**config.mk**
```make
export PLATFORM = asap7
export DESIGN_NAME = memory_module_flat
export DESIGN_NICKNAME = d
export VERILOG_FILES = /design/src/rtl/memory_module_if.sv /design/src/rtl/memory_module.sv /design/src/flat_wrapper.sv
export SDC_FILE = /design/constraint.sdc
export NUM_CORES = 2
export LEC_CHECK = 0
export BUFFER_PORTS_ARGS = -buffer_cell BUFx4_ASAP7_75t_R
export CAP_MARGIN = 15
export CORE_UTILIZATION = 40
export CORNER = WC
export CTS_CLUSTER_DIAMETER = 5
export DETAILED_ROUTE_END_ITERATION = 8
export GPL_TIMING_DRIVEN = 0
export SLEW_MARGIN = 5
export SYNTH_ARGS = -nofsm -noshare
export SYNTH_HDL_FRONTEND = slang
export SYNTH_SLANG_ARGS = --single-unit
```
**constraint.sdc**
```tcl
# times in ps, capacitances in fF
create_clock -name clk -period 1404 [get_ports clk]
set_input_delay 140.4 -clock clk [delete_from_list [all_inputs] [get_ports clk]]
set_output_delay 140.4 -clock clk [all_outputs]
set_load 10 [all_outputs]
```
**src/rtl/memory_module_if.sv**
```systemverilog
// Command/response bundle between the control unit (master) and the data memory (slave).
interface memory_module_if;
  logic       isIndirect;
  logic       start;
  logic [1:0] cntrl;
  logic [7:0] addr;
  logic [7:0] dataIn;
  logic [7:0] dataOut;

  modport master (
    output isIndirect,
    output start,
    output cntrl,
    output addr,
    output dataIn,
    input  dataOut
  );

  modport slave (
    input  isIndirect,
    input  start,
    input  cntrl,
    input  addr,
    input  dataIn,
    output dataOut
  );
endinterface

```
**src/rtl/memory_module.sv**
```systemverilog
// 256x8 register-based data memory with direct and one-level indirect addressing.
// Direct commands execute on the start edge; indirect ones fetch a pointer first.
module memory_module (
  input  logic                  clk,
  input  logic                  clrRAM,
  memory_module_if.slave        bus
);

  localparam int DATA_W = 8;
  localparam int ADDR_W = 8;
  localparam int DEPTH  = 1 << ADDR_W;

  localparam logic [1:0] OP_NOP   = 2'b00;
  localparam logic [1:0] OP_READ  = 2'b01;
  localparam logic [1:0] OP_WRITE = 2'b10;
  localparam logic [1:0] OP_SWAP  = 2'b11;

  typedef enum logic [0:0] {
    IDLE  = 1'b0,
    INDIR = 1'b1
  } state_t;

  state_t              state_q, state_d;
  logic [DATA_W-1:0]   mem_q [DEPTH];
  logic [DATA_W-1:0]   mem_d [DEPTH];
  logic [DATA_W-1:0]   dout_q, dout_d;
  logic [ADDR_W-1:0]   ptr_q, ptr_d;
  logic [1:0]          op_q, op_d;
  logic [DATA_W-1:0]   data_q, data_d;

  logic                exec_en;
  logic [1:0]          exec_op;
  logic [ADDR_W-1:0]   exec_ea;
  logic [DATA_W-1:0]   exec_data;

  // Command source: live inputs in IDLE, the latched indirect command in INDIR.
  always_comb begin
    state_d   = state_q;
    ptr_d     = ptr_q;
    op_d      = op_q;
    data_d    = data_q;
    exec_en   = 1'b0;
    exec_op   = bus.cntrl;
    exec_ea   = bus.addr;
    exec_data = bus.dataIn;

    case (state_q)
      IDLE: begin
        if (bus.start) begin
          if (bus.isIndirect) begin
            ptr_d   = mem_q[bus.addr];
            op_d    = bus.cntrl;
            data_d  = bus.dataIn;
            state_d = INDIR;
          end else begin
            exec_en = 1'b1;
          end
        end
      end
      INDIR: begin
        exec_en   = 1'b1;
        exec_op   = op_q;
        exec_ea   = ptr_q;
        exec_data = data_q;
        state_d   = IDLE;
      end
      default: state_d = IDLE;
    endcase
  end

  // Execution: SWAP reads the old word before the write lands on the same edge.
  always_comb begin
    mem_d  = mem_q;
    dout_d = dout_q;
    if (exec_en) begin
      case (exec_op)
        OP_NOP: ;
        OP_READ: dout_d = mem_q[exec_ea];
        OP_WRITE: mem_d[exec_ea] = exec_data;
        OP_SWAP: begin
          dout_d         = mem_q[exec_ea];
          mem_d[exec_ea] = exec_data;
        end
        default: ;
      endcase
    end
  end

  always_ff @(posedge clk or negedge clrRAM) begin
    if (!clrRAM) begin
      state_q <= IDLE;
      mem_q   <= '{default: '0};
      dout_q  <= '0;
      ptr_q   <= '0;
      op_q    <= OP_NOP;
      data_q  <= '0;
    end else begin
      state_q <= state_d;
      mem_q   <= mem_d;
      dout_q  <= dout_d;
      ptr_q   <= ptr_d;
      op_q    <= op_d;
      data_q  <= data_d;
    end
  end

  assign bus.dataOut = dout_q;

endmodule

```
**src/flat_wrapper.sv**
```systemverilog
// flat-port wrapper written by rule: the top's interface ports become plain ports
module memory_module_flat 
  (clk, clrRAM, bus_isIndirect, bus_start, bus_cntrl, bus_addr, bus_dataIn, bus_dataOut);
  memory_module_if bus_i ();
  input  logic clk;
  input  logic clrRAM;
  input wire logic [$bits(bus_i.isIndirect)-1:0] bus_isIndirect;
  input wire logic [$bits(bus_i.start)-1:0] bus_start;
  input wire logic [$bits(bus_i.cntrl)-1:0] bus_cntrl;
  input wire logic [$bits(bus_i.addr)-1:0] bus_addr;
  input wire logic [$bits(bus_i.dataIn)-1:0] bus_dataIn;
  output wire logic [$bits(bus_i.dataOut)-1:0] bus_dataOut;
  assign bus_i.isIndirect = bus_isIndirect;
  assign bus_i.start = bus_start;
  assign bus_i.cntrl = bus_cntrl;
  assign bus_i.addr = bus_addr;
  assign bus_i.dataIn = bus_dataIn;
  assign bus_dataOut = bus_i.dataOut;
  memory_module u_core (.clk(clk), .clrRAM(clrRAM), .bus(bus_i));
endmodule
```
==> implementation parameters <==
Parameter                              Value

Setup path
  CP Launch Type ... flop
  Critical path class ... reg -> reg
  Nature of the critical path endpoint ... flop
  Worst-path fanout max ... 10
  Critical Path AT ... 1454 ps
  Req. time, crit path ... 1561 ps

Clock tree
  Post_cts resized ... 0
  Total clock buffers created by CTS ... 358
  Number of setup buffers added after CTS ... 0
  Clock sink count ... 2075
  TritonCTS clock tree ... built
  Buffer cell driving the clock tree root ... BUFx16f_ASAP7_75t_R
  Clock insertion delay at the later pin of the skew report ... 208 ps
  H-tree depth reported by CTS ... 5
  Clock-pin transition on the worst setup and hold timing paths ... 16 ps
  Max Buffers Root-to-Sink ... 4
  Number of buffers inserted for hold repair after clock tree synthesis ... 22

Floorplanning
  Boundary pin count ... 30
  Placement row count ... approximately 260
  Die Y ... 71.85 um
  Core footprint ... 4864 um^2
  Die area ... 5162 um^2
  Die width ... 71.85 um
  Starting utilization of the core area ... around two fifths

Global routing
  Wire length of the first global-routing pass ... 187100 um
  Global-route usage over all layers ... 35.12%
  Number of global-route vias before repair ... 160.0k
  Maximum number of pins on one net before global-route repair ... 98
  Total overflow reported by the global router ... 0

Finish
  Area Overhead vs Synth ... 17.16%
  Most frequent standard cell in the layout excluding fill and tap cells ... OA21x2_ASAP7_75t_R
  Number of diodes added for antenna fixing ... 0
  Fraction of final layout cells with drive strength greater than 1 ... 38.29%
  Utilization of the core after routing ... 47.01%
  Number of nets at the end of the flow ... 16.98k
  Most frequent cells in the layout ... OA21x2_ASAP7_75t_R, NAND2x1_ASAP7_75t_R, DFFASRHQNx1_ASAP7_75t_R, TIEHIx1_ASAP7_75t_R, AO21x1_ASAP7_75t_R

Route
  Residual DRC ... 0
  Drt initial violations ... 14.09k
  Total vias in the final route ... around 240k
  Wire length per cell ... 8.988 um
  TritonRoute pass-1 iters ... 9
  Ratio of routed vias to standard cells ... 13.07
  Detailed Route WL ... 162100 um
  Detail Route Antenna Nets ... 0

Timing
  Worst-case clock skew ... slightly below 30 ps
  Post-route clock period utilization ... between 90 and 100%
  Worst relative slew slack ... -18.60%
  Final setup viols ... 0
  Post-Route Hold Slack ... 25.74 ps
  Minimum clock period ... 1297 ps
  Final count of pins violating max slew ... 62
  Setup repair after global routing missed its margin ... false
  Least-Margin Pin Slew ... 379.5 ps
  Timing-limited maximum frequency ... 771.3 MHz
  Hold violation total from the final report ... 0
  Total negative slack ... 0 ps

Min path
  Tightest Hold Check Type ... in -> reg

Yosys
  Count of yosys warnings during synthesis ... 1
  Flop and latch count out of synthesis ... ~2.1k
  Leading area contributor after synthesis ... DFFASRHQNx1_ASAP7_75t_R
  Combinational family with the most area after synthesis ... compound AO/OA/AOI/OAI gates
  Portion of the post-synthesis area used by sequential elements ... 40.31%
  Top cell type's share of synthesized area ... 40.31%
  Async set-or-reset flop fraction in the synthesized netlist ... 100.0%
  Avg Synthesized Cell Area ... around 0.14 um^2
  Predominant post-synthesis flop cell ... DFFASRHQNx1_ASAP7_75t_R
  Area fraction in compound gates after synthesis ... 33.66%
  XOR/XNOR share of the synthesized area ... 0%
  Number of different library cells in the post-synthesis netlist ... 42
  Simple-gate area share of the yosys netlist ... 18.62%
  Adder-cell share of the synthesized area ... 0%
  Post-Synthesis Cells ... 14.42k
  Cell types occupying the most area after synthesis ... DFFASRHQNx1_ASAP7_75t_R, OA21x2_ASAP7_75t_R, NAND2x1_ASAP7_75t_R
  Cell Area, Synth ... approximately 2000 um^2

Placement
  IO buf count ... 24
  Detail Placement HPWL ... 111500 um
  Routability congestion estimate ... 1.055

Job
  Max-Cap Viols ... 0

Power
  Worst VDD drop ... 2.121 mV
  Leakage ... 28070 nW
  Pwr Density ... 2450 nW/um^2

Run status
  Violated checks ... max-slew violations
  Result of the run ... finished, violations left
## per-stage QoR
step                setup WS [ps]  area, um^2  power [W]  instances
global route                226.2        2286   0.005495      18030
floorplan                   730.5        2042   0.001860      16490
global placement            -3170        2067   0.002409      17290
finish                      107.5        2286   0.005601      18030
detailed placement          218.5        2086   0.002322      17350
CTS                         226.3        2286   0.005378      18030
## worst max-delay path, stage by stage (launching register included)
cell	delay, ps
DFFASRHQNx1_ASAP7_75t_R	90
BUFx6f_ASAP7_75t_R	45
OR2x2_ASAP7_75t_R	52
NAND2x1_ASAP7_75t_R	40
BUFx3_ASAP7_75t_R	63
BUFx2_ASAP7_75t_R	112
BUFx2_ASAP7_75t_R	128
AND3x1_ASAP7_75t_R	197
BUFx2_ASAP7_75t_R	163
BUFx2_ASAP7_75t_R	167
AO21x1_ASAP7_75t_R	57
OA21x2_ASAP7_75t_R	33
## where the power goes
part	total [W]	switching, W	internal, W
registers	0.00127	0.0000859	0.00118
clock network	0.00311	0.000878	0.00223
logic	0.00122	0.000848	0.000353
total	0.00560	0.00181	0.00376
## registers in the layout (all words and copies together) (netlist names)
register / count
u_core.ptr_q: 8
u_core.state_q: 1
u_core.op_q: 2
u_core.mem_q: 2048
u_core.data_q: 8
u_core.bus.dataOut: 8
## synth_stat cells, types with 2 or more instances
master                      n
OA21x2_ASAP7_75t_R       2337
NAND2x1_ASAP7_75t_R      2277
DFFASRHQNx1_ASAP7_75t_R  2075
AO21x1_ASAP7_75t_R       1633
BUFx2_ASAP7_75t_R        1469
OA211x2_ASAP7_75t_R       903
AND3x1_ASAP7_75t_R        771
INVx1_ASAP7_75t_R         652
AND2x2_ASAP7_75t_R        311
OR2x2_ASAP7_75t_R         279
OAI21x1_ASAP7_75t_R       264
OA22x2_ASAP7_75t_R        229
AOI211x1_ASAP7_75t_R      219
OR3x1_ASAP7_75t_R         165
OR4x1_ASAP7_75t_R         158
OA33x2_ASAP7_75t_R        102
BUFx3_ASAP7_75t_R          94
NOR2x1_ASAP7_75t_R         74
AO221x1_ASAP7_75t_R        66
OAI22x1_ASAP7_75t_R        65
AND4x1_ASAP7_75t_R         60
OA221x2_ASAP7_75t_R        52
AO31x2_ASAP7_75t_R         26
AO32x1_ASAP7_75t_R         26
AOI21x1_ASAP7_75t_R        25
AO22x1_ASAP7_75t_R         23
AO33x2_ASAP7_75t_R         23
NAND3x1_ASAP7_75t_R         7
AOI221x1_ASAP7_75t_R        6
OA222x2_ASAP7_75t_R         4
OA31x2_ASAP7_75t_R          4
AND5x1_ASAP7_75t_R          2
AOI22x1_ASAP7_75t_R         2
BUFx4f_ASAP7_75t_R          2
BUFx6f_ASAP7_75t_R          2
NAND2x2_ASAP7_75t_R         2
OR5x1_ASAP7_75t_R           2
## final cells by class
class	count	area, um^2
Fill cell	24950	2577
Multi-Input combinational cell	10120	1020
Sequential cell	2075	786.6
Clock buffer	486	173.0
Buffer	1569	116.1
Tie cell	2075	90.76
Inverter	653	28.58
Clock inverter	172	25.50
Timing Repair Buffer	106	23.05
Tap cell	776	22.63
## layer usage
layer / wire, um / GRT usage, % / vias to the layer above
M3: 50760 / 47.82 / 38570
M5: 23780 / 29.18 / 8151
M1: - / - / 53890
M7: 7390 / 11.70 / -
M4: 34890 / 33.22 / 18100
M2: 31530 / 50.68 / 113500
M6: 13720 / 20.27 / 3450
## logic make-up after synthesis
kind of cell | after synthesis
flip-flops | 2075
AO/OA/AOI/OAI | 6010
AND/OR/NAND/NOR | 4108
buffers and inverters | 2222
other | 1
## final timing paths
path                                             from                        endpoint  slack (ps)  cells after the start
min                                       bus_addr[7]     u_core.ptr_q[6]$_DFFE_PN0P_          26                      3
min in group asynchronous                      clrRAM  u_core.mem_q[1754]$_DFFE_PN0P_          32                      4
max in group asynchronous                      clrRAM    u_core.mem_q[27]$_DFFE_PN0P_         696                      9
max                          u_core.state_q$_DFF_PN0_   u_core.mem_q[527]$_DFFE_PN0P_         107                     11
max reg2reg                  u_core.state_q$_DFF_PN0_   u_core.mem_q[527]$_DFFE_PN0P_         107                     11
min reg2reg                u_core.op_q[1]$_DFFE_PN0P_      u_core.op_q[1]$_DFFE_PN0P_         103                      2
(Power assumes the default switching activity.)
